The PDK used here is ASAP7 with modified .lib files: the timing, capacitance and power values were changed, while the .lef, .gds and wire RC files are unchanged. All results below are for the modified .lib, and differ from what the original PDK gives.

### src/rtl/mc_ctrl_pkg.sv
// mc_ctrl_pkg: state, opcode and datapath-select encodings shared by the multicycle control unit
package mc_ctrl_pkg;
  typedef enum logic [3:0] {
    FETCH, DECODE, MEMADR, MEMREAD, MEMWB, MEMWRITE, EXECR, EXECI, ALUWB, BEQ, JAL
  } statetype;
  localparam logic [6:0] OP_LW  = 7'b0000011;
  localparam logic [6:0] OP_SW  = 7'b0100011;
  localparam logic [6:0] OP_R   = 7'b0110011;
  localparam logic [6:0] OP_I   = 7'b0010011;
  localparam logic [6:0] OP_B   = 7'b1100011;
  localparam logic [6:0] OP_JAL = 7'b1101111;
  localparam logic [1:0] ALUOP_ADD   = 2'b00;
  localparam logic [1:0] ALUOP_SUB   = 2'b01;
  localparam logic [1:0] ALUOP_FUNCT = 2'b10;
  localparam logic [1:0] RES_ALUOUT = 2'b00;
  localparam logic [1:0] RES_DATA   = 2'b01;
  localparam logic [1:0] RES_ALURES = 2'b10;
  localparam logic [1:0] SRCA_PC    = 2'b00;
  localparam logic [1:0] SRCA_OLDPC = 2'b01;
  localparam logic [1:0] SRCA_RD1   = 2'b10;
  localparam logic [1:0] SRCB_RD2  = 2'b00;
  localparam logic [1:0] SRCB_IMM  = 2'b01;
  localparam logic [1:0] SRCB_FOUR = 2'b10;
  localparam logic [1:0] IMM_I = 2'b00;
  localparam logic [1:0] IMM_S = 2'b01;
  localparam logic [1:0] IMM_B = 2'b10;
  localparam logic [1:0] IMM_J = 2'b11;
  localparam logic [2:0] ALU_ADD = 3'b000;
  localparam logic [2:0] ALU_SUB = 3'b001;
  localparam logic [2:0] ALU_AND = 3'b010;
  localparam logic [2:0] ALU_OR  = 3'b011;
  localparam logic [2:0] ALU_SLT = 3'b101;
endpackage

### src/rtl/alu_decoder.sv
// alu_decoder: maps ALUOp plus funct3/funct7b5/op[5] onto the 3-bit ALUControl code
// Ports: alu_op_i (ALUOp), funct3_i, funct7b5_i, op5_i (R-type marker) -> alu_control_o
module alu_decoder
  import mc_ctrl_pkg::*;
(
  input  logic [1:0] alu_op_i,
  input  logic [2:0] funct3_i,
  input  logic       funct7b5_i,
  input  logic       op5_i,
  output logic [2:0] alu_control_o
);
  logic [2:0] funct_ctl;
  // funct7b5 only means subtract for R-type; for I-type it is an immediate bit
  assign funct_ctl = funct3_i == 3'b000 ? ((op5_i & funct7b5_i) ? ALU_SUB : ALU_ADD) :
                     funct3_i == 3'b010 ? ALU_SLT :
                     funct3_i == 3'b110 ? ALU_OR  :
                     funct3_i == 3'b111 ? ALU_AND : ALU_ADD;
  assign alu_control_o = alu_op_i == ALUOP_SUB   ? ALU_SUB :
                         alu_op_i == ALUOP_FUNCT ? funct_ctl : ALU_ADD;
endmodule

### src/rtl/mc_control_fsm.sv
// mc_control_fsm: Moore control FSM for the multicycle RV32I core
// Inputs: CLK, Reset (sync, active-high), op, funct3, funct7b5, Zero, MemReady (MC_MEM_WAIT_EN only)
// Outputs: IRWrite, PCWrite, AdrSrc, MemWrite, RegWrite, ResultSrc, ALUSrcA, ALUSrcB, ImmSrc,
//          ALUControl, IllegalOp
// Build option: MC_MEM_WAIT_EN adds MemReady handshaking with a MEM_TIMEOUT abort
module mc_control_fsm
  import mc_ctrl_pkg::*;
#(
  parameter int MEM_TIMEOUT = 16
) (
  input  logic       CLK,
  input  logic       Reset,
  input  logic [6:0] op,
  input  logic [2:0] funct3,
  input  logic       funct7b5,
  input  logic       Zero,
  output logic       IRWrite,
  output logic       PCWrite,
  output logic       AdrSrc,
  output logic       MemWrite,
  output logic       RegWrite,
  output logic [1:0] ResultSrc,
  output logic [1:0] ALUSrcA,
  output logic [1:0] ALUSrcB,
  output logic [1:0] ImmSrc,
  output logic [2:0] ALUControl,
  output logic       IllegalOp
`ifdef MC_MEM_WAIT_EN
  ,
  input  logic       MemReady
`endif
);
  logic [3:0] state_q, state_d, fsm_d;
  logic [1:0] alu_op;
  logic       ir_write, pc_update, branch, mem_write, reg_write, illegal;
  logic       mem_ok, timeout;
`ifdef MC_MEM_WAIT_EN
  localparam int CW = $clog2(MEM_TIMEOUT + 1);
  logic [CW-1:0] cnt_q;
  logic          wait_st;
  assign wait_st = state_q == FETCH || state_q == MEMREAD || state_q == MEMWRITE;
  assign mem_ok  = MemReady;
  assign timeout = wait_st & ~MemReady & (cnt_q == CW'(MEM_TIMEOUT - 1));
  // Every non-memory state leaves after one cycle, so clearing on any state change
  // restarts the count on each entry to a waiting state.
  always_ff @(posedge CLK)
    cnt_q <= (Reset || timeout || state_d != state_q) ? '0 : cnt_q + 1'b1;
`else
  logic unused_cfg;
  assign unused_cfg = MEM_TIMEOUT[0];
  assign mem_ok     = 1'b1;
  assign timeout    = 1'b0;
`endif
  always_comb begin
    fsm_d     = FETCH;
    ir_write  = 1'b0;
    pc_update = 1'b0;
    branch    = 1'b0;
    mem_write = 1'b0;
    reg_write = 1'b0;
    illegal   = 1'b0;
    AdrSrc    = 1'b0;
    ResultSrc = RES_ALUOUT;
    ALUSrcA   = SRCA_PC;
    ALUSrcB   = SRCB_RD2;
    alu_op    = ALUOP_ADD;
    case (state_q)
      FETCH: begin
        ALUSrcB   = SRCB_FOUR;
        ResultSrc = RES_ALURES;
        ir_write  = mem_ok;
        pc_update = mem_ok;
        fsm_d     = mem_ok ? DECODE : FETCH;
      end
      DECODE: begin
        ALUSrcA = SRCA_OLDPC;
        ALUSrcB = SRCB_IMM;
        fsm_d   = (op == OP_LW || op == OP_SW) ? MEMADR :
                  op == OP_R   ? EXECR :
                  op == OP_I   ? EXECI :
                  op == OP_B   ? BEQ   :
                  op == OP_JAL ? JAL   : FETCH;
        illegal = !(op inside {OP_LW, OP_SW, OP_R, OP_I, OP_B, OP_JAL});
      end
      MEMADR: begin
        ALUSrcA = SRCA_RD1;
        ALUSrcB = SRCB_IMM;
        fsm_d   = op == OP_SW ? MEMWRITE : MEMREAD;
      end
      MEMREAD: begin
        AdrSrc = 1'b1;
        fsm_d  = mem_ok ? MEMWB : MEMREAD;
      end
      MEMWB: begin
        ResultSrc = RES_DATA;
        reg_write = 1'b1;
      end
      MEMWRITE: begin
        AdrSrc    = 1'b1;
        mem_write = mem_ok;
        fsm_d     = mem_ok ? FETCH : MEMWRITE;
      end
      EXECR: begin
        ALUSrcA = SRCA_RD1;
        alu_op  = ALUOP_FUNCT;
        fsm_d   = ALUWB;
      end
      EXECI: begin
        ALUSrcA = SRCA_RD1;
        ALUSrcB = SRCB_IMM;
        alu_op  = ALUOP_FUNCT;
        fsm_d   = ALUWB;
      end
      ALUWB: reg_write = 1'b1;
      BEQ: begin
        ALUSrcA = SRCA_RD1;
        alu_op  = ALUOP_SUB;
        branch  = 1'b1;
      end
      JAL: begin
        ALUSrcA   = SRCA_OLDPC;
        ALUSrcB   = SRCB_FOUR;
        pc_update = 1'b1;
        reg_write = 1'b1;
      end
      default: fsm_d = FETCH;
    endcase
  end
  assign state_d = timeout ? FETCH : fsm_d;
  always_ff @(posedge CLK)
    state_q <= Reset ? FETCH : state_d;
  // funct3[0] distinguishes bne from beq, so it inverts the sense of Zero
  assign PCWrite   = ~Reset & (pc_update | (branch & (Zero ^ funct3[0])));
  assign IRWrite   = ~Reset & ir_write;
  assign MemWrite  = ~Reset & mem_write;
  assign RegWrite  = ~Reset & reg_write;
  assign IllegalOp = ~Reset & (illegal | timeout);
  assign ImmSrc = op == OP_SW  ? IMM_S :
                  op == OP_B   ? IMM_B :
                  op == OP_JAL ? IMM_J : IMM_I;
  alu_decoder u_alu_dec (
    .alu_op_i     (alu_op),
    .funct3_i     (funct3),
    .funct7b5_i   (funct7b5),
    .op5_i        (op[5]),
    .alu_control_o(ALUControl)
  );
endmodule

### config.mk
export PLATFORM = asap7
export DESIGN_NAME = mc_control_fsm
export DESIGN_NICKNAME = d
export VERILOG_FILES = /design/src/rtl/mc_ctrl_pkg.sv /design/src/rtl/alu_decoder.sv /design/src/rtl/mc_control_fsm.sv
export SDC_FILE = /design/constraint.sdc
export NUM_CORES = 1
export LEC_CHECK = 0
export ABC_AREA = 1
export ABC_CLOCK_PERIOD_IN_PS = 180
export BUFFER_PORTS_ARGS = -buffer_cell BUFx2_ASAP7_75t_R
export CAP_MARGIN = 20
export CORE_UTILIZATION = 39
export CORNER = TC
export CTS_CLUSTER_DIAMETER = 8
export DETAILED_ROUTE_END_ITERATION = 16
export GPL_TIMING_DRIVEN = 0
export PLACE_DENSITY = 0.66
export SYNTH_ARGS = -nofsm -noshare
export SYNTH_HDL_FRONTEND = slang
export SYNTH_HIERARCHICAL = 1
export SYNTH_MINIMUM_KEEP_SIZE = 0
export SYNTH_SLANG_ARGS = --single-unit
export TC_NLDM_LIB_FILES = /design/modified/asap7sc7p5t_AO_RVT_TT_nldm_211120.lib /design/modified/asap7sc7p5t_INVBUF_RVT_TT_nldm_220122.lib /design/modified/asap7sc7p5t_OA_RVT_TT_nldm_211120.lib /design/modified/asap7sc7p5t_SIMPLE_RVT_TT_nldm_211120.lib /design/modified/asap7sc7p5t_SEQ_RVT_TT_nldm_220123.lib
export TNS_END_PERCENT = 50
### constraint.sdc
# times in ps, capacitances in fF
create_clock -name CLK -period 180 [get_ports CLK]
set_clock_uncertainty 5 [all_clocks]
set_input_delay 27 -clock CLK [delete_from_list [all_inputs] [get_ports CLK]]
set_output_delay 27 -clock CLK [all_outputs]
set_load 2 [all_outputs]
### asap7_excerpts/config.mk
# Excerpt of asap7/config.mk
# The design's config.mk overrides what is set with ?=.
export DONT_USE_CELLS          = *x1p*_ASAP7* *xp*_ASAP7*
export DONT_USE_CELLS          += SDF* ICG*
export IO_PLACER_H             ?= M4
export IO_PLACER_V             ?= M5
export PLACE_DENSITY ?= 0.60
export MIN_ROUTING_LAYER       ?= M2
export MIN_CLK_ROUTING_LAYER   ?= M4
export MAX_ROUTING_LAYER       ?= M7
### asap7_excerpts/tech.lef
# Excerpt of asap7/lef/asap7_tech_1x_201209.lef
LAYER M2
  TYPE ROUTING ;
  DIRECTION HORIZONTAL ;
  WIDTH 0.018 ;
  PITCH 0.045 0.036 ;
END M2
LAYER M3
  TYPE ROUTING ;
  DIRECTION VERTICAL ;
  PITCH 0.036 ;
  WIDTH 0.018 ;
END M3
LAYER M4
  TYPE ROUTING ;
  DIRECTION HORIZONTAL ;
  PITCH 0.048 ;
  WIDTH 0.024 ;
END M4
LAYER M5
  TYPE ROUTING ;
  DIRECTION VERTICAL ;
  PITCH 0.048 ;
  WIDTH 0.024 ;
END M5
LAYER M6
  TYPE ROUTING ;
  DIRECTION HORIZONTAL ;
  PITCH 0.064 ;
  WIDTH 0.032 ;
END M6
LAYER M7
  TYPE ROUTING ;
  DIRECTION VERTICAL ;
  PITCH 0.064 ;
  WIDTH 0.032 ;
  TYPE ROUTING ;
  DIRECTION VERTICAL ;
END M7
# Excerpt of asap7/lef/asap7sc7p5t_28_R_1x_220121a.lef
SITE asap7sc7p5t
  CLASS CORE ;
  SIZE 0.054 BY 0.270 ;
END asap7sc7p5t
### asap7_excerpts/setRC.tcl
# Excerpt of asap7/setRC.tcl
# kohm/um and fF/um, for estimates until the routed wires are extracted.
set_layer_rc -layer M2 -resistance 4.62311E-02 -capacitance 1.84542E-01
set_layer_rc -layer M3 -resistance 3.63251E-02 -capacitance 1.53955E-01
set_layer_rc -layer M4 -resistance 2.03083E-02 -capacitance 1.89434E-01
set_layer_rc -layer M5 -resistance 1.93005E-02 -capacitance 1.71593E-01
set_layer_rc -layer M6 -resistance 1.18619E-02 -capacitance 1.76146E-01
set_layer_rc -layer M7 -resistance 1.25311E-02 -capacitance 1.47030E-01
set_wire_rc -signal -resistance 3.23151E-02 -capacitance 1.73323E-01
set_wire_rc -clock -resistance 5.13971E-02 -capacitance 1.44549E-01
### asap7_excerpts/modified/cells.lib
/* Modified .lib (not the original ASAP7 values) */
/* Excerpt of the modified library that the flow read. Cells: for some kinds of gate, the type with
   the most total area after synthesis (run 1). Some cells of the worst setup path after layout (run
   1) are included. Delay tables are given for some arcs of that path, cut to the rows and columns
   near its slews and loads. The other tables are samples, cut to their first index points. All
   files have the units and conditions of the first. Other cells, attributes and tables are omitted.
   */
/* /design/modified/asap7sc7p5t_AO_RVT_TT_nldm_211120.lib (modified) */
library (asap7sc7p5t_AO_RVT_TT_nldm_211120) {
  delay_model : table_lookup;
  capacitive_load_unit (1,ff);
  leakage_power_unit : "1pW";
  time_unit : "1ps";
  voltage_unit : "1V";
  nom_voltage : 0.7;
  lu_table_template (delay_template_7x7_x1) {
    variable_1 : input_net_transition;
    variable_2 : total_output_net_capacitance;
  }
  power_lut_template (power_template_7x7_x1) {
    variable_1 : input_transition_time;
    variable_2 : total_output_net_capacitance;
  }
  cell (AOI21x1_ASAP7_75t_R) {
    area : 0.11664;
    leakage_power () {
      value : 181.551;
    }
    pin (Y) {
      direction : output;
      function : "(!A1 * !B) + (!A2 * !B)";
      timing () {
        related_pin : "A1";
        timing_sense : negative_unate;
        timing_type : combinational;
        cell_rise (delay_template_7x7_x1) {
          index_1 ("5, 10");
          index_2 ("0.36, 0.72");
          values ( \
            "6.49695, 7.71196", \
            "7.48865, 8.69213" \
          );
        }
      }
      internal_power () {
        related_pin : "B";
        when : "(!A1 * !A2)";
        rise_power (power_template_7x7_x1) {
          index_1 ("5, 10");
          index_2 ("0.36, 0.72");
          values ( \
            "0.26634, 0.270484", \
            "0.260308, 0.265462" \
          );
        }
      }
    }
    pin (A1) {
      direction : input;
      capacitance : 1.22377;
    }
    pin (A2) {
      direction : input;
      capacitance : 1.05962;
    }
    pin (B) {
      direction : input;
      capacitance : 1.24781;
    }
  }
}
/* /design/modified/asap7sc7p5t_INVBUF_RVT_TT_nldm_220122.lib (modified) */
library (asap7sc7p5t_INVBUF_RVT_TT_nldm_211120) {
  lu_table_template (delay_template_7x7_x1) {
    variable_1 : input_net_transition;
    variable_2 : total_output_net_capacitance;
  }
  cell (BUFx3_ASAP7_75t_R) {
    area : 0.08748;
    pin (Y) {
      direction : output;
      function : "A";
      timing () {
        related_pin : "A";
        timing_sense : positive_unate;
        timing_type : combinational;
        cell_rise (delay_template_7x7_x1) {
          index_1 ("5, 10, 20");
          index_2 ("1.44, 2.88");
          values ( \
            "12.7288, 14.7267", \
            "14.1996, 16.1876", \
            "16.9314, 18.8996" \
          );
        }
      }
    }
    pin (A) {
      direction : input;
      capacitance : 0.610702;
    }
  }
  cell (BUFx6f_ASAP7_75t_R) {
    area : 0.1458;
    leakage_power () {
      value : 462.477;
    }
    pin (Y) {
      direction : output;
      function : "A";
    }
    pin (A) {
      direction : input;
      capacitance : 1.16678;
    }
  }
  cell (INVx1_ASAP7_75t_R) {
    area : 0.04374;
    leakage_power () {
      value : 53.2052;
    }
    pin (Y) {
      direction : output;
      function : "!A";
    }
    pin (A) {
      direction : input;
      capacitance : 0.545537;
    }
  }
  cell (INVx3_ASAP7_75t_R) {
    area : 0.0729;
    pin (Y) {
      direction : output;
      function : "!A";
      timing () {
        related_pin : "A";
        timing_sense : negative_unate;
        timing_type : combinational;
        cell_rise (delay_template_7x7_x1) {
          index_1 ("5, 10, 20, 40");
          index_2 ("1.44, 2.88, 5.76");
          values ( \
            "4.19905, 5.67852, 8.50075", \
            "5.43242, 7.02465, 9.86368", \
            "7.21237, 9.33377, 12.6473", \
            "9.59861, 12.641, 17.1713" \
          );
        }
      }
    }
    pin (A) {
      direction : input;
      capacitance : 1.55484;
    }
  }
}
/* /design/modified/asap7sc7p5t_OA_RVT_TT_nldm_211120.lib (modified) */
library (asap7sc7p5t_OA_RVT_TT_nldm_211120) {
  lu_table_template (delay_template_7x7_x1) {
    variable_1 : input_net_transition;
    variable_2 : total_output_net_capacitance;
  }
  cell (OAI21x1_ASAP7_75t_R) {
    area : 0.11664;
    leakage_power () {
      value : 159.697;
    }
    pin (Y) {
      direction : output;
      function : "(!A1 * !A2) + (!B)";
      timing () {
        related_pin : "A1";
        timing_sense : negative_unate;
        timing_type : combinational;
        cell_rise (delay_template_7x7_x1) {
          index_1 ("5, 10, 20");
          index_2 ("0.72, 1.44");
          values ( \
            "10.9515, 13.9723", \
            "12.5595, 15.6106", \
            "15.8949, 19.1044" \
          );
        }
      }
    }
    pin (A1) {
      direction : input;
      capacitance : 0.978912;
    }
    pin (A2) {
      direction : input;
      capacitance : 0.838197;
    }
    pin (B) {
      direction : input;
      capacitance : 1.10061;
    }
  }
}
/* /design/modified/asap7sc7p5t_SIMPLE_RVT_TT_nldm_211120.lib (modified) */
library (asap7sc7p5t_SIMPLE_RVT_TT_nldm_211120) {
  lu_table_template (delay_template_7x7_x1) {
    variable_1 : input_net_transition;
    variable_2 : total_output_net_capacitance;
  }
  power_lut_template (power_template_7x7_x1) {
    variable_1 : input_transition_time;
    variable_2 : total_output_net_capacitance;
  }
  cell (AND2x2_ASAP7_75t_R) {
    area : 0.08748;
    leakage_power () {
      value : 259.13;
    }
    pin (Y) {
      direction : output;
      function : "(A * B)";
      timing () {
        related_pin : "A";
        timing_sense : positive_unate;
        timing_type : combinational;
        cell_rise (delay_template_7x7_x1) {
          index_1 ("5, 10, 20");
          index_2 ("1.44, 2.88");
          values ( \
            "22.9573, 27.1906", \
            "24.3883, 28.6088", \
            "27.1157, 31.329" \
          );
        }
      }
    }
    pin (A) {
      direction : input;
      capacitance : 0.43016;
    }
    pin (B) {
      direction : input;
      capacitance : 0.468427;
    }
  }
  cell (NAND2x1_ASAP7_75t_R) {
    area : 0.08748;
    leakage_power () {
      value : 128.642;
    }
    pin (Y) {
      direction : output;
      function : "(!A) + (!B)";
      timing () {
        related_pin : "A";
        timing_sense : negative_unate;
        timing_type : combinational;
        cell_rise (delay_template_7x7_x1) {
          index_1 ("5, 10, 20, 40");
          index_2 ("0.72, 1.44");
          values ( \
            "7.78283, 10.006", \
            "9.06937, 11.3655", \
            "11.813, 14.0659", \
            "15.9986, 18.9902" \
          );
        }
      }
      internal_power () {
        related_pin : "B";
        rise_power (power_template_7x7_x1) {
          index_1 ("5, 10");
          index_2 ("0.72, 1.44");
          values ( \
            "0.273392, 0.284267", \
            "0.262636, 0.271157" \
          );
        }
      }
    }
    pin (A) {
      direction : input;
      capacitance : 1.11891;
    }
    pin (B) {
      direction : input;
      capacitance : 1.11907;
    }
  }
  cell (NAND2x2_ASAP7_75t_R) {
    area : 0.1458;
    pin (Y) {
      direction : output;
      function : "(!A) + (!B)";
      timing () {
        related_pin : "A";
        timing_sense : negative_unate;
        timing_type : combinational;
        cell_rise (delay_template_7x7_x1) {
          index_1 ("10, 20, 40");
          index_2 ("1.44, 2.88, 5.76");
          values ( \
            "9.00113, 11.2471, 15.6675", \
            "11.7346, 14.0175, 18.4019", \
            "15.8928, 18.9626, 24.0646" \
          );
        }
      }
    }
    pin (A) {
      direction : input;
      capacitance : 2.17192;
    }
    pin (B) {
      direction : input;
      capacitance : 2.30466;
    }
  }
  cell (NOR2x1_ASAP7_75t_R) {
    area : 0.08748;
    leakage_power () {
      value : 141.148;
    }
    pin (Y) {
      direction : output;
      function : "(!A * !B)";
    }
    pin (A) {
      direction : input;
      capacitance : 0.991346;
    }
    pin (B) {
      direction : input;
      capacitance : 1.00701;
    }
  }
  cell (NOR2x2_ASAP7_75t_R) {
    area : 0.1458;
    pin (Y) {
      direction : output;
      function : "(!A * !B)";
      timing () {
        related_pin : "A";
        timing_sense : negative_unate;
        timing_type : combinational;
        cell_fall (delay_template_7x7_x1) {
          index_1 ("10, 20, 40");
          index_2 ("2.88, 5.76");
          values ( \
            "13.8093, 18.9649", \
            "17.5758, 22.754", \
            "23.444, 29.9534" \
          );
        }
      }
    }
    pin (A) {
      direction : input;
      capacitance : 1.91148;
    }
    pin (B) {
      direction : input;
      capacitance : 2.03032;
    }
  }
  cell (OR3x1_ASAP7_75t_R) {
    area : 0.08748;
    leakage_power () {
      value : 112.617;
    }
    pin (Y) {
      direction : output;
      function : "(A) + (B) + (C)";
      timing () {
        related_pin : "A";
        timing_sense : positive_unate;
        timing_type : combinational;
        cell_rise (delay_template_7x7_x1) {
          index_1 ("5, 10");
          index_2 ("0.72, 1.44, 2.88");
          values ( \
            "10.7768, 13.2556, 17.9664", \
            "12.1341, 14.6083, 19.3264" \
          );
        }
      }
    }
    pin (A) {
      direction : input;
      capacitance : 0.680235;
    }
    pin (B) {
      direction : input;
      capacitance : 0.636021;
    }
    pin (C) {
      direction : input;
      capacitance : 0.63635;
    }
  }
  cell (XOR2x2_ASAP7_75t_R) {
    area : 0.16038;
    leakage_power () {
      value : 251.26;
    }
    pin (Y) {
      direction : output;
      function : "(A * !B) + (!A * B)";
      timing () {
        related_pin : "A";
        timing_sense : positive_unate;
        timing_type : combinational;
        when : "!B";
        cell_rise (delay_template_7x7_x1) {
          index_1 ("5, 10, 20");
          index_2 ("1.44, 2.88");
          values ( \
            "21.9495, 25.672", \
            "23.0989, 26.8189", \
            "25.2302, 28.9328" \
          );
        }
      }
    }
    pin (A) {
      direction : input;
      capacitance : 0.782711;
    }
    pin (B) {
      direction : input;
      capacitance : 0.826226;
    }
  }
}
/* /design/modified/asap7sc7p5t_SEQ_RVT_TT_nldm_220123.lib (modified) */
library (asap7sc7p5t_SEQ_RVT_TT_nldm_220123) {
  lu_table_template (delay_template_7x7) {
    variable_1 : input_net_transition;
    variable_2 : total_output_net_capacitance;
  }
  power_lut_template (passive_power_template_7x1) {
    variable_1 : input_transition_time;
  }
  cell (DFFHQNx1_ASAP7_75t_R) {
    area : 0.2916;
    leakage_power () {
      value : 261.9;
    }
    pin (QN) {
      direction : output;
      function : "IQN";
    }
    pin (CLK) {
      direction : input;
      capacitance : 0.484231;
      internal_power () {
        when : "(!D * !QN)";
        fall_power (passive_power_template_7x1) {
          index_1 ("5, 10");
          values ( \
            "0.424639, 0.4221" \
          );
        }
      }
    }
    pin (D) {
      direction : input;
      capacitance : 0.569998;
    }
    ff (IQN,IQNN) {
      clocked_on : "CLK";
      next_state : "!D";
    }
  }
  cell (DFFHQNx2_ASAP7_75t_R) {
    area : 0.30618;
    pin (QN) {
      direction : output;
      function : "IQN";
      timing () {
        related_pin : "CLK";
        timing_sense : non_unate;
        timing_type : rising_edge;
        cell_fall (delay_template_7x7) {
          index_1 ("5, 10");
          index_2 ("2.88, 5.76, 11.52");
          values ( \
            "44.0929, 50.6722, 60.2812", \
            "45.3186, 51.8966, 61.5068" \
          );
        }
      }
    }
    pin (CLK) {
      direction : input;
      capacitance : 0.484356;
    }
    pin (D) {
      direction : input;
      capacitance : 0.57021;
    }
    ff (IQN,IQNN) {
      clocked_on : "CLK";
      next_state : "!D";
    }
  }
}
# results with the modified .lib
After elaboration in Yosys (flattened, before gate mapping)
Cells that the tools add are included.
Widths: inputs -> output; s select.
{ "totals": {"regBits": 4, "word_cells": 72, "output_inout_bits": 17} }
{ "classes": {"n_bitwise": 10, "mux": 28, "reduce_logical": 12, "n_eq_ne": 21} }
{ "op_table": {"columns": ["cell", "n"], "rows": [
  ["$mux 4", 5],
  ["$pmux 4 s5", 1],
  ["$mux 3", 6],
  ["$eq 4x3->1 const B", 4],
  ["$pmux 2 s2", 4],
  ["$eq 7x6->1 const B", 2],
  ["$eq 7x7->1 const B", 2],
  ["$eq 4x4->1 const B", 3],
  ["$eq 4x2->1 const B", 2],
  ["$mux 1", 8],
  ["$mux 2", 4],
  ["$reduce_or 2->1", 4],
  ["$and 1x1->1", 7],
  ["$eq 7x2->1 const B", 1],
  ["$eq 7x5->1 const B", 1],
  ["$eq 3x3->1 const B", 2],
  ["$reduce_bool 6->1", 1],
  ["$reduce_or 3->1", 2],
  ["$eq 4x1->1 const B", 1],
  ["$logic_not 4->1", 1],
  ["$reduce_or 4->1", 1],
  ["$eq 3x2->1 const B", 1],
  ["$logic_not 3->1", 1],
  ["$eq 2x1->1 const B", 1],
  ["other kinds (6)", 6]
]} }

Depth between registers and ports, before layout
Gate-level depths: netlist (run 1).
{ "depth": {"ltp_word": 7, "depth_mapped": 10, "mapped_depth_nobuf": 10} }

By module
Netlist (run 1), hierarchy kept.
{ "modules_own_cells": {"columns": ["mod", "seq_area_each_um2", "instances", "area_per_inst_um2", "cells_per_inst"], "rows": [
  ["mc_control_fsm", 1.166, 1, 8.821, 85],
  ["alu_decoder", 0.000, 1, 1.560, 18]
]} }

Worst setup path before layout (run 1)
Ideal clock, no wire load.
{ "synth_timing": {"kind": "reg2out", "from": "register state_q[2]", "to": "output ALUControl[0]", "n_path_buf": 0, "slack_ps": 1.6, "arrival_ps": 146.4, "path_stages_with_launch": 11, "t_required_ps": 148.0, "path_cell_list": "DFFHQNx1 -> INVx1 -> NAND2x2 -> INVx2 -> NAND2x1 -> INVx2 -> INVx1 -> NAND2x1 -> INVx1 -> AOI21x1 -> NAND2x1"} }
{ "synth_between": {"elab_chain_len": 6, "word_cells_on_any_way": 9} }
{ "synth_rtl": {"columns": ["element", "line_no", "source"], "rows": [
  ["start, declared", "mc_control_fsm.sv:33", "logic [3:0] state_q, state_d, fsm_d;"],
  ["start signal, assigned", "mc_control_fsm.sv:131", "state_q <= Reset ? FETCH : state_d;"],
  ["$eq 4x3->1", "mc_control_fsm.sv:67", "case (state_q)"],
  ["$reduce_or 2->1 (no line)", null, null],
  ["$pmux 2 s2 (*)", "mc_control_fsm.sv:67", null],
  ["via alu_op[1]", "mc_control_fsm.sv:34", "logic [1:0] alu_op;"],
  ["$eq 2x2->1", "alu_decoder.sv:19", "alu_op_i == ALUOP_FUNCT ? funct_ctl : ALU_ADD;"],
  ["$mux 3", "alu_decoder.sv:19", null],
  ["$mux 3 (*)", "alu_decoder.sv:18", "assign alu_control_o = alu_op_i == ALUOP_SUB ? ALU_SUB :"],
  ["end, declared", "mc_control_fsm.sv:26", "output logic [2:0] ALUControl,"]
]} }
Mark *: on every way through the listed nets, which the timed path passes. The rest lies on a longest branch.

Worst setup path after layout (run 1)
{ "layout_timing": {"from": "register state_q[1]", "to": "output ALUControl[0]"} }
Same word-level chain as after synthesis.

Cells and area after synthesis (run 1), for the excerpt's cell types
{ "synth_cells_by_type": {"columns": ["cell", "n", "total_area_um2"], "rows": [
  ["NAND2x1", 19, 1.662],
  ["AOI21x1", 10, 1.166],
  ["DFFHQNx1", 4, 1.166],
  ["INVx1", 23, 1.006],
  ["NAND2x2", 5, 0.729],
  ["NOR2x1", 8, 0.700],
  ["NOR2x2", 4, 0.583],
  ["AND2x2", 3, 0.262],
  ["INVx3", 3, 0.219],
  ["OR3x1", 2, 0.175],
  ["XOR2x2", 1, 0.160],
  ["BUFx6f", 1, 0.146],
  ["OAI21x1", 1, 0.117],
  ["other types (7)", 19, 2.289],
  ["total", 103, 10.381]
]} }

Slew, load and delay along the final worst setup path (run 1)
Extracted parasitics: loads include the wires, and delays are computed at the effective capacitance, not at the whole load.
{ "layout_launch": {"kind": "reg2out", "launch_clock_arrival_ps": 27.4} }
{ "layout_arcs": {"columns": ["cell", "pins", "edges", "wire_delay_in_ps", "in_slew_ps", "fanout", "load_fF", "arc_delay_ps", "t_out_ps"], "rows": [
  ["DFFHQNx2", "CLK -> QN", "rise -> fall", 0.0, 7.9, 4, 5.88, 51.4, 78.8],
  ["NAND2x2", "A -> Y", "fall -> rise", 0.5, 29.2, 4, 5.30, 20.1, 99.4],
  ["NOR2x2", "A -> Y", "rise -> fall", 0.6, 25.1, 4, 4.17, 21.4, 121.4],
  ["INVx3", "A -> Y", "fall -> rise", 0.3, 24.1, 1, 2.35, 9.1, 130.8],
  ["NAND2x2", "B -> Y", "rise -> fall", 0.2, 10.2, 3, 4.19, 9.1, 140.1],
  ["INVx3", "A -> Y", "fall -> rise", 0.5, 13.3, 2, 2.76, 7.5, 148.1],
  ["NAND3x1", "A -> Y", "rise -> fall", 0.4, 9.0, 1, 1.22, 7.2, 155.7],
  ["NAND2x1", "A -> Y", "fall -> rise", 0.1, 10.1, 1, 0.71, 9.0, 164.9],
  ["BUFx3", "A -> Y", "rise -> rise", 0.1, 9.9, 1, 2.15, 15.0, 180.0]
]} }
{ "layout_path_end": {"arrival_ps": 180.2, "t_required_ps": 148.0, "slack_ps": -32.2} }

# results with the modified .lib
==> results of run 1 <==
kinds of logic after synthesis:
logic type / synth area share [%]
buffers and inverters: 15.45
flip-flops: 11.24
XOR/XNOR: 1.545
AO/OA/AOI/OAI: 19.80
AND/OR/NAND/NOR: 51.97
per-layer routing:
metal | up-vias | routed length, um
M1 | 401 | -
M2 | 440 | 74
M3 | 38 | 96
M4 | 13 | 14
M5 | 0 | 11
M6 | 0 | 0
M7 | - | 0
cell type report:
type / instances / area [um^2] / share of cell area, %
Buffer: 1 / 0.1458 / 0.9425
Clock buffer: 3 / 0.2187 / 1.414
Inverter: 30 / 1.473 / 9.519
Multi-Input combinational cell: 68 / 7.786 / 50.33
Sequential cell: 4 / 1.181 / 7.634
Tap cell: 36 / 1.050 / 6.786
Timing Repair Buffer: 43 / 3.616 / 23.37
timing repair:
| action | 4_1_cts | 5_1_grt |
|---|---|---|
| pin swaps | 12 | 6 |
| setup endpoints to repair | 12 | 16 |
| gates resized for setup | 17 | 0 |
| setup buffers | 12 | 1 |
cells in the final DEF, fill, tap and decap left out, types with 2 or more instances in the layout:
cell type,instances
BUFx2,21
AO21x1,4
NAND2x2,6
BUFx6f,3
DFFHQNx1,3
NAND2x1,18
AOI21x1,10
INVx2,3
INVx3,4
BUFx3,23
NAND3x1,7
NOR2x2,5
AND2x2,2
INVx1,23
OR3x1,2
NOR2x1,7
critical path: cells and delay by family (launching register included):
family / cells / cell delay, ps
buffers and inverters: 3 / 32
and+or+nand+nor: 5 / 67
DFF: 1 / 51
worst paths after layout:
kind               from             to  slack (ps)  depth (start not counted)
max          state_q[1]  ALUControl[0]         -32                          8
min reg2reg  state_q[2]     state_q[3]          64                          5
min               Reset     state_q[1]          25                          3
max reg2reg  state_q[3]     state_q[2]           3                          9
power by group:
group	switching [W]	internal, W	total [W]
sequential	0.000000432	0.0000203	0.0000208
clock	0.00000997	0.0000171	0.0000271
combinational	0.0000272	0.0000243	0.0000515
total	0.0000376	0.0000617	0.0000993
per-stage QoR:
| stage | cells | area (um^2) | total power [W] | hold WS (ps) |
|---|---|---|---|---|
| after floorplan | 103 | 10.38 | 0.00005214 | 35.07 |
| after global placement | 169 | 13.62 | 0.00006570 | 55.44 |
| after detailed placement | 169 | 13.62 | 0.00006607 | 55.05 |
| after CTS | 184 | 15.38 | 0.00009979 | 24.75 |
| after global routing | 185 | 15.47 | 0.0001029 | 27.10 |
| final | 185 | 15.47 | 0.00009933 | 24.80 |
==> results.sh, run 1 <==
export IMPL_grtUsagem3_pct=11.45
export IMPL_cts_htree_levels=1
export IMPL_ant_nets=0
export IMPL_grt_overflow=0
export IMPL_yosysTopAreaCell="NAND2x1"
export IMPL_netlist_top_cells_count="INVx1, NAND2x1, AOI21x1, NOR2x1, NAND3x1"
export IMPL_total_leakage_power_nw=19.84
export IMPL_synth_most_common_cell="INVx1"
export IMPL_synthCells=103
export IMPL_tightest_slew_ps=35.59
export IMPL_post_route_util_pct=62.05
export IMPL_drc=0
export IMPL_grtUsageTotal_pct=5.216
export IMPL_via_per_inst=4.822
export IMPL_max_freq_ghz=4.711
export IMPL_antenna_cells=0
export IMPL_hold_path_class="input pin to flop"
export IMPL_status="complete, but fails checks"
export IMPL_drt_total_wl_um=197
export IMPL_drive_above_1_share_pct=47.65
export IMPL_synth_area_top_cells="NAND2x1, DFFHQNx1, AOI21x1, NAND3x1, INVx1"
export IMPL_ys_flop_type="DFFHQNx1"
export IMPL_die_h_um=7.159
export IMPL_ir_drop_uv=3326
export IMPL_clk_path_buf_depth=2
export IMPL_finalSetupTns_ps=-294.8
export IMPL_critical_path_required_ps=148
export IMPL_netlist_area_um2=10.38
export IMPL_core_um2=24.93
export IMPL_clock_sink_count=4
export IMPL_fill_cells=158
export IMPL_vias=892
export IMPL_grt_pass1_vias=942
export IMPL_top_register="state_q"
export IMPL_drv_slew=0
export IMPL_power_density_nw_per_um2=6421
export IMPL_dp_slack_ps=-20.14
export IMPL_die_area_um2=51.25
export IMPL_worstSetupPathType="flop to primary output"
export IMPL_async_flop_share_pct=0
export IMPL_wl_per_cell_um=1.065
export IMPL_rsz0062_at_grt="true"
export IMPL_ys_types=20
export IMPL_relSlewSlack_pct=88.88
export IMPL_postCtsHoldBufs=0
export IMPL_grt_pass1_wl_um=351
export IMPL_max_stage_delay_ps=51
export IMPL_cp_arrival_ps=180
export IMPL_dpl_hpwl_um=174.4
export IMPL_cts_tree="done"
export IMPL_cts_made_buffers=3
export IMPL_clkTransAtPathRegs_ps=8
export IMPL_largest_reg_flops=4
export IMPL_rows=18
export IMPL_die_x_um=7.159
export IMPL_cp_slowest_cell="DFFHQNx2"
export IMPL_clock_latency_ps=27
export IMPL_synth_nets=117
export IMPL_final_nets=165
export IMPL_fin_ws_ps=-32.25
export IMPL_grt_use_m2_pct=10.00
export IMPL_synth_top_area_share_pct=16.01
export IMPL_failed_checks="setup timing"
export IMPL_gr_usage_m4_pct=1.323
export IMPL_grt_max_degree=6
export IMPL_end_kind="primary output"
export IMPL_gp_congestion=0.4688
export IMPL_drtIter0Drc=2
export IMPL_drtPass1Iterations=2
export IMPL_cp_cell_sequence="NAND2x2 -> NOR2x2 -> INVx3 -> NAND2x2 -> INVx3 -> NAND3x1 -> NAND2x1 -> BUFx3"
export IMPL_grt_busiest_layer="M3"
export IMPL_start_util_pct=41.64
export IMPL_post_route_period_util_pct=117.9
export IMPL_portBuffers=30
export IMPL_start_kind="flop"
export IMPL_final_setup_viol_count=13
export IMPL_area_growth_pct=49.02
export IMPL_hold_viol=0
export IMPL_ys_seq_area_share_pct=11.24
export IMPL_syn_avg_cell_area_um2=0.1008
export IMPL_root_buffer="BUFx2"
export IMPL_ys_ff_latch=4
export IMPL_critical_path_max_fanout=4
export IMPL_finalCriticalPeriod_ps=212.2
export IMPL_reg_top3="state_q: 4 flops"
export IMPL_maxCapViolCount=0
export IMPL_yosys_warnings=33
export IMPL_io_pins=31
Power figures use the tool's default switching activity.
==> inputs of run 2 (changes only) <==
--- a/config.mk
+++ b/config.mk
@@ -9,12 +9,16 @@
 export ABC_CLOCK_PERIOD_IN_PS = 180
 export BUFFER_PORTS_ARGS = -buffer_cell BUFx2_ASAP7_75t_R
 export CAP_MARGIN = 20
-export CORE_UTILIZATION = 39
+export CELL_PAD_IN_SITES_DETAIL_PLACEMENT = 1
+export CELL_PAD_IN_SITES_GLOBAL_PLACEMENT = 2
+export CORE_ASPECT_RATIO = 1.75
+export CORE_UTILIZATION = 28
 export CORNER = TC
 export CTS_CLUSTER_DIAMETER = 8
 export DETAILED_ROUTE_END_ITERATION = 16
+export GPL_ROUTABILITY_DRIVEN = 0
 export GPL_TIMING_DRIVEN = 0
-export PLACE_DENSITY = 0.66
+export PLACE_DENSITY_LB_ADDON = 0.1
 export SYNTH_ARGS = -nofsm -noshare
 export SYNTH_HDL_FRONTEND = slang
 export SYNTH_HIERARCHICAL = 1
# results with the modified .lib
==> run 2 against run 1 <==
  * The run still ends with setup timing unresolved
  * Critical path type unchanged
  * Global-route usage decreased by 0.56 points
  * Count of clock-buffer cells in the layout unchanged
  * Final area increased by 4.3%
  * Final cell count rose by 11%
  * First-iteration DRC count rose to 6.0 times the previous value
  * Register-to-register slack better by 14 ps
  * Largest power group unchanged
  * Largest cell class unchanged
  * Critical path depth decreased by 1
  * Setup slack better by 3.4 ps
==> results.sh, run 2 (synthesis gave the netlist of run 1 again) <==
export IMPL_grt_max_degree=6
export IMPL_post_route_period_util_pct=116.1
export IMPL_comb_power_share_pct=52.2
export IMPL_drtPass1Iterations=2
export IMPL_hold_path_class="input pin to flop"
export IMPL_finalSetupTns_ps=-269.8
export IMPL_root_buffer="BUFx2"
export IMPL_cts_tree="done"
export IMPL_reg_top3="state_q: 4 flops"
export IMPL_die_x_um=6.602
export IMPL_power_density_nw_per_um2=6231
export IMPL_antenna_cells=0
export IMPL_clock_sink_count=4
export IMPL_grtUsageTotal_pct=4.655
export IMPL_io_pins=31
export IMPL_postLayoutCellArea_um2=16.14
export IMPL_area_growth_pct=55.48
export IMPL_failed_checks="setup timing"
export IMPL_die_h_um=10.05
export IMPL_r2r_start="state_q[2]"
export IMPL_whs_path_depth=3
export IMPL_p_seq_share_pct=20.6
export IMPL_start_util_pct=29.23
export IMPL_layout_commonest_cell="BUFx2"
export IMPL_postCtsHoldBufs=0
export IMPL_clock_latency_ps=28
export IMPL_drive_above_1_share_pct=50.34
export IMPL_min_to="state_q[3]"
export IMPL_max_freq_ghz=4.787
export IMPL_wl_per_cell_um=1.132
export IMPL_top_register="state_q"
export IMPL_tightest_slew_ps=36.13
export IMPL_cts_made_buffers=3
export IMPL_vias=888
export IMPL_clk_path_buf_depth=2
export IMPL_ant_nets=0
export IMPL_power_switching_w=0.00003839
export IMPL_final_setup_viol_count=13
export IMPL_worst_hold_slack_ps=25.63
export IMPL_cp_arrival_ps=177
export IMPL_critical_path_required_ps=148
export IMPL_hold_viol=0
export IMPL_post_route_util_pct=45.44
export IMPL_worstSetupPathType="flop to primary output"
export IMPL_hold_start="Reset"
export IMPL_final_nets=163
export IMPL_placed_area_um2=14.26
export IMPL_portBuffers=30
export IMPL_start_kind="flop"
export IMPL_rrSetupSlack_ps=17
export IMPL_grt_pass1_vias=977
export IMPL_via_per_inst=4.332
export IMPL_drv_slew=0
export IMPL_drc=0
export IMPL_core_um2=35.52
export IMPL_relSlewSlack_pct=88.71
export IMPL_end_kind="primary output"
export IMPL_grt_overflow=0
export IMPL_die_area_um2=66.38
export IMPL_worstRegToRegCells=8
export IMPL_clkPwrFrac_pct=27.2
export IMPL_total_leakage_power_nw=19.87
export IMPL_maxCapViolCount=0
export IMPL_reg2reg_to="state_q[2]"
export IMPL_grt_pass1_wl_um=385
export IMPL_fill_cells=292
export IMPL_fin_ws_ps=-28.89
export IMPL_final_cell_mix="BUFx2, INVx1, BUFx3, NAND2x1, AOI21x1"
export IMPL_clkTransAtPathRegs_ps=8
export IMPL_dpl_hpwl_um=209.4
export IMPL_rsz0062_at_grt="true"
export IMPL_p_int_w=0.00006216
export IMPL_ir_drop_uv=1514
export IMPL_critical_path_max_fanout=4
export IMPL_finalCriticalPeriod_ps=208.9
export IMPL_cts_htree_levels=1
export IMPL_seq_area_um2=1.196
export IMPL_multiInputGateArea_um2=7.844
export IMPL_status="complete, but fails checks"
export IMPL_largest_reg_flops=4
export IMPL_rows=29
export IMPL_drt_total_wl_um=232
export IMPL_sw_frac_of_total_pct=38.17
export IMPL_drtIter0Drc=12
run 2: cell types whose count changed in the layout (fill, tap and decap cells not counted), sizes merged:
cell and delta:
BUF -2
run 2: final cells by class:
cell class | count | share of cell area (%)
Multi-Input combinational cell | 68 | 48.60
Clock buffer | 3 | 1.355
Sequential cell | 4 | 7.407
Timing Repair Buffer | 41 | 21.68
Buffer | 1 | 0.9033
Tap cell | 58 | 10.48
Inverter | 30 | 9.575
run 2: metal layers:
layer	track usage, %	wire (um)	up-vias
M2	6.617	59	435
M7	0	0	-
M5	3.335	21	0
M4	1.685	15	20
M1	-	-	397
M3	10.74	135	36
M6	0	0	0
run 2: worst max path at each step:
stage	to	slack, ps	startpoint
final	ALUSrcA[1]	-29	state_q[0]
after global routing	ALUControl[0]	-35	state_q[0]
after CTS	ALUSrcA[1]	-31	state_q[1]
after detailed placement	ALUControl[0]	-20	state_q[2]
after global placement	ALUControl[0]	-19	state_q[2]
after floorplan	ALUControl[0]	2	state_q[2]
run 2: critical path, cell delays in order, from the launching register on:
cell      delay (ps)
DFFHQNx1          36
BUFx6f            17
INVx4              5
NAND2x2           12
NOR2x2            20
BUFx3             19
OR3x1             22
BUFx3             16
run 2: power groups by stage:
stage	Clock, W	Sequential [W]	Combinational (W)
2_1_floorplan	0	0.0000211	0.0000310
3_3_place_gp	0	0.0000211	0.0000453
3_5_place_dp	0	0.0000211	0.0000456
4_1_cts	0.0000276	0.0000208	0.0000523
5_1_grt	0.0000292	0.0000208	0.0000549
6_report	0.0000274	0.0000208	0.0000524
run 2: timing repair:
item                                    CTS  global route
resized for setup                        18             6
pin swaps                                10             7
endpoints found under the setup margin   13            15
hold endpoints to repair                  0             0
setup buffers                             7             4
run 2: through the flow:
| step | instances | total power, W | setup slack (ps) |
|---|---|---|---|
| floorplan | 103 | 0.00005214 | 1.610 |
| global placement | 191 | 0.00006642 | -19.45 |
| detailed placement | 191 | 0.00006674 | -20.47 |
| CTS | 201 | 0.0001007 | -31.21 |
| global route | 205 | 0.0001048 | -35.08 |
| finish | 205 | 0.0001006 | -28.89 |
==> inputs of run 3 (changes only) <==
--- a/config.mk
+++ b/config.mk
@@ -19,10 +19,9 @@
 export GPL_ROUTABILITY_DRIVEN = 0
 export GPL_TIMING_DRIVEN = 0
 export PLACE_DENSITY_LB_ADDON = 0.1
+export SKIP_CTS_REPAIR_TIMING = 1
 export SYNTH_ARGS = -nofsm -noshare
 export SYNTH_HDL_FRONTEND = slang
-export SYNTH_HIERARCHICAL = 1
-export SYNTH_MINIMUM_KEEP_SIZE = 0
 export SYNTH_SLANG_ARGS = --single-unit
 export TC_NLDM_LIB_FILES = /design/modified/asap7sc7p5t_AO_RVT_TT_nldm_211120.lib /design/modified/asap7sc7p5t_INVBUF_RVT_TT_nldm_220122.lib /design/modified/asap7sc7p5t_OA_RVT_TT_nldm_211120.lib /design/modified/asap7sc7p5t_SIMPLE_RVT_TT_nldm_211120.lib /design/modified/asap7sc7p5t_SEQ_RVT_TT_nldm_220123.lib
 export TNS_END_PERCENT = 50
# results with the modified .lib
==> run 3 against run 2 <==
  * The run still ends with setup timing unresolved
  * Critical path depth fell by 1
  * Power is 3.0% lower
  * Sequential power increased by 3%
  * Synthesized cell count down 9.7%
  * Via count fell by 5.9%
  * Non-clock buffer count increased by 1
  * Flip-flop and latch count stayed put
  * Fmax increased by 1.9%
  * Core utilization is 1.1 points higher
  * Die area fell by 3.9%
==> results.sh, run 3 <==
export IMPL_hold_viol=0
export IMPL_cts_made_buffers=3
export IMPL_synth_most_common_cell="INVx1"
export IMPL_critical_path_required_ps=148
export IMPL_io_pins=31
export IMPL_yosys_warnings=1
export IMPL_p_total_w=0.00009757
export IMPL_grt_busiest_layer="M3"
export IMPL_dpl_hpwl_um=194.2
export IMPL_yosysTopAreaCell="NAND2x2"
export IMPL_wl_per_cell_um=1.103
export IMPL_r2r_start="state_q[2]"
export IMPL_whs_path_depth=3
export IMPL_drv_slew=0
export IMPL_final_cell_mix="BUFx2, INVx1, BUFx3, NAND2x1, AOI21x1"
export IMPL_clkTransAtPathRegs_ps=8
export IMPL_root_buffer="BUFx2"
export IMPL_synth_top_area_share_pct=13.33
export IMPL_cp_arrival_ps=173
export IMPL_synth_simple_area_share_pct=51.56
export IMPL_worstSetupPathType="flop to primary output"
export IMPL_largest_reg_flops=4
export IMPL_end_kind="primary output"
export IMPL_area_growth_pct=58.23
export IMPL_ant_nets=0
export IMPL_critical_path_max_fanout=3
export IMPL_fin_ws_ps=-24.93
export IMPL_cts_htree_levels=1
export IMPL_cts_tree="done"
export IMPL_drc=0
export IMPL_grtUsageTotal_pct=4.121
export IMPL_fin_cells=194
export IMPL_syn_avg_cell_area_um2=0.1058
export IMPL_layout_commonest_cell="BUFx2"
export IMPL_status="complete, but fails checks"
export IMPL_ys_ff_latch=4
export IMPL_power_density_nw_per_um2=6266
export IMPL_ys_seq_area_share_pct=11.85
export IMPL_tightest_slew_ps=35.22
export IMPL_reg_top3="state_q: 4 flops"
export IMPL_synth_comb_area_leader="simple AND/OR/NAND/NOR gates"
export IMPL_synth_nets=107
export IMPL_worstRegToRegCells=7
export IMPL_hold_start="Reset"
export IMPL_grt_max_degree=6
export IMPL_drt_total_wl_um=214
export IMPL_netlist_top_cells_count="INVx1, NAND2x1, AOI21x1, NAND2x2"
export IMPL_rsz0062_at_grt="true"
export IMPL_final_setup_viol_count=12
export IMPL_dp_slack_ps=-12.01
export IMPL_drtIter0Drc=1
export IMPL_clk_path_buf_depth=2
export IMPL_start_kind="flop"
export IMPL_synth_compound_area_share_pct=18.37
export IMPL_grtUsagem3_pct=9.540
export IMPL_clock_sink_count=4
export IMPL_netlist_area_um2=9.841
export IMPL_maxCapViolCount=0
export IMPL_grt_pass1_wl_um=338
export IMPL_failed_checks="setup timing"
export IMPL_start_util_pct=29.40
export IMPL_postLayoutCellArea_um2=15.57
export IMPL_post_route_period_util_pct=113.8
export IMPL_place_inst=179
export IMPL_grt_pass1_vias=888
export IMPL_ys_types=22
export IMPL_min_to="state_q[3]"
export IMPL_rows=28
export IMPL_die_area_um2=63.79
export IMPL_clock_latency_ps=28
export IMPL_async_flop_share_pct=0
export IMPL_hold_path_class="input pin to flop"
export IMPL_final_nets=154
export IMPL_yosys_area_share_adder_pct=0
export IMPL_finalCriticalPeriod_ps=204.9
export IMPL_synth_xor_area_share_pct=1.630
export IMPL_core_um2=33.48
export IMPL_drtPass1Iterations=2
export IMPL_synthCells=93
export IMPL_grt_overflow=0
export IMPL_via_per_inst=4.309
export IMPL_worst_hold_slack_ps=28.01
export IMPL_max_freq_ghz=4.880
export IMPL_rrSetupSlack_ps=20
export IMPL_reg2reg_to="state_q[1]"
export IMPL_die_x_um=6.481
export IMPL_ys_flop_type="DFFHQNx1"
export IMPL_synth_area_top_cells="NAND2x2, DFFHQNx1, AOI21x1, NAND2x1, INVx1"
export IMPL_total_leakage_power_nw=20.17
export IMPL_placed_area_um2=13.66
export IMPL_portBuffers=30
export IMPL_relSlewSlack_pct=88.99
export IMPL_grt_use_m2_pct=5.647
export IMPL_top_register="state_q"
export IMPL_die_h_um=9.842
export IMPL_ir_drop_uv=1865
export IMPL_vias=836
export IMPL_drive_above_1_share_pct=56.52
export IMPL_gr_usage_m4_pct=1.388
export IMPL_antenna_cells=0
[run 3: logic make-up (layout without fill, tap and decap cells)]
| kind of cell | after synthesis | in the layout |
|---|---|---|
| xor+xnor | 1 | 1 |
| flops | 4 | 4 |
| simple gates | 45 | 45 |
| compound gates | 16 | 16 |
| buf+inv | 27 | 72 |
[run 3: worst max-delay path, cell delays in order (launching register included)]
cell      delay (ps)
DFFHQNx2          46
BUFx6f            19
NAND2x2           11
INVx3              9
AND2x4            21
OR3x1             23
BUFx3             16
[run 3: worst max-delay path by stage]
stage	slack, ps	end	from	depth (start not counted)
after floorplan	11	ALUSrcA[1]	state_q[3]	5
after global placement	-11	ALUSrcA[1]	state_q[3]	6
after detailed placement	-12	ALUSrcA[1]	state_q[3]	6
after CTS	-42	ALUSrcA[1]	state_q[3]	6
after global routing	-29	ALUSrcB[0]	state_q[3]	6
final	-25	ALUSrcB[0]	state_q[3]	6
[run 3: layout make-up]
cell class                 instances  area (um^2)
tap                               56        1.633
fill                             268        17.90
timing repair buffer              42        3.587
sequential                         4        1.196
multi-input combinational         62        7.290
inverter                          26        1.385
clock buffer                       3       0.2187
buffer                             1       0.2624
[run 3: routing by layer]
layer  vias up  wire (um)  part of all wire, %
M1         372          -                    -
M2         412         61                   29
M3          33        122                   57
M4          19         14                  6.5
M5           0         16                  7.5
M6           0          0                    0
M7           -          0                    0
[run 3: where the power goes]
group | internal [W] | switching (W) | leakage (nW)
sequential | 0.0000204 | 0.000000966 | 1.13
combinational | 0.0000228 | 0.0000263 | 18.8
clock | 0.0000171 | 0.00000996 | 0.231
total | 0.0000604 | 0.0000372 | 20.2
[run 3: per-stage QoR]
| stage | utilization [%] | TNS, ps |
|---|---|---|
| floorplan | - | 0 |
| global placement | 40.81 | -41.00 |
| detailed placement | 40.81 | -43.41 |
| CTS | 41.46 | -362.0 |
| global route | 46.52 | -285.1 |
| finish | 46.52 | -223.5 |
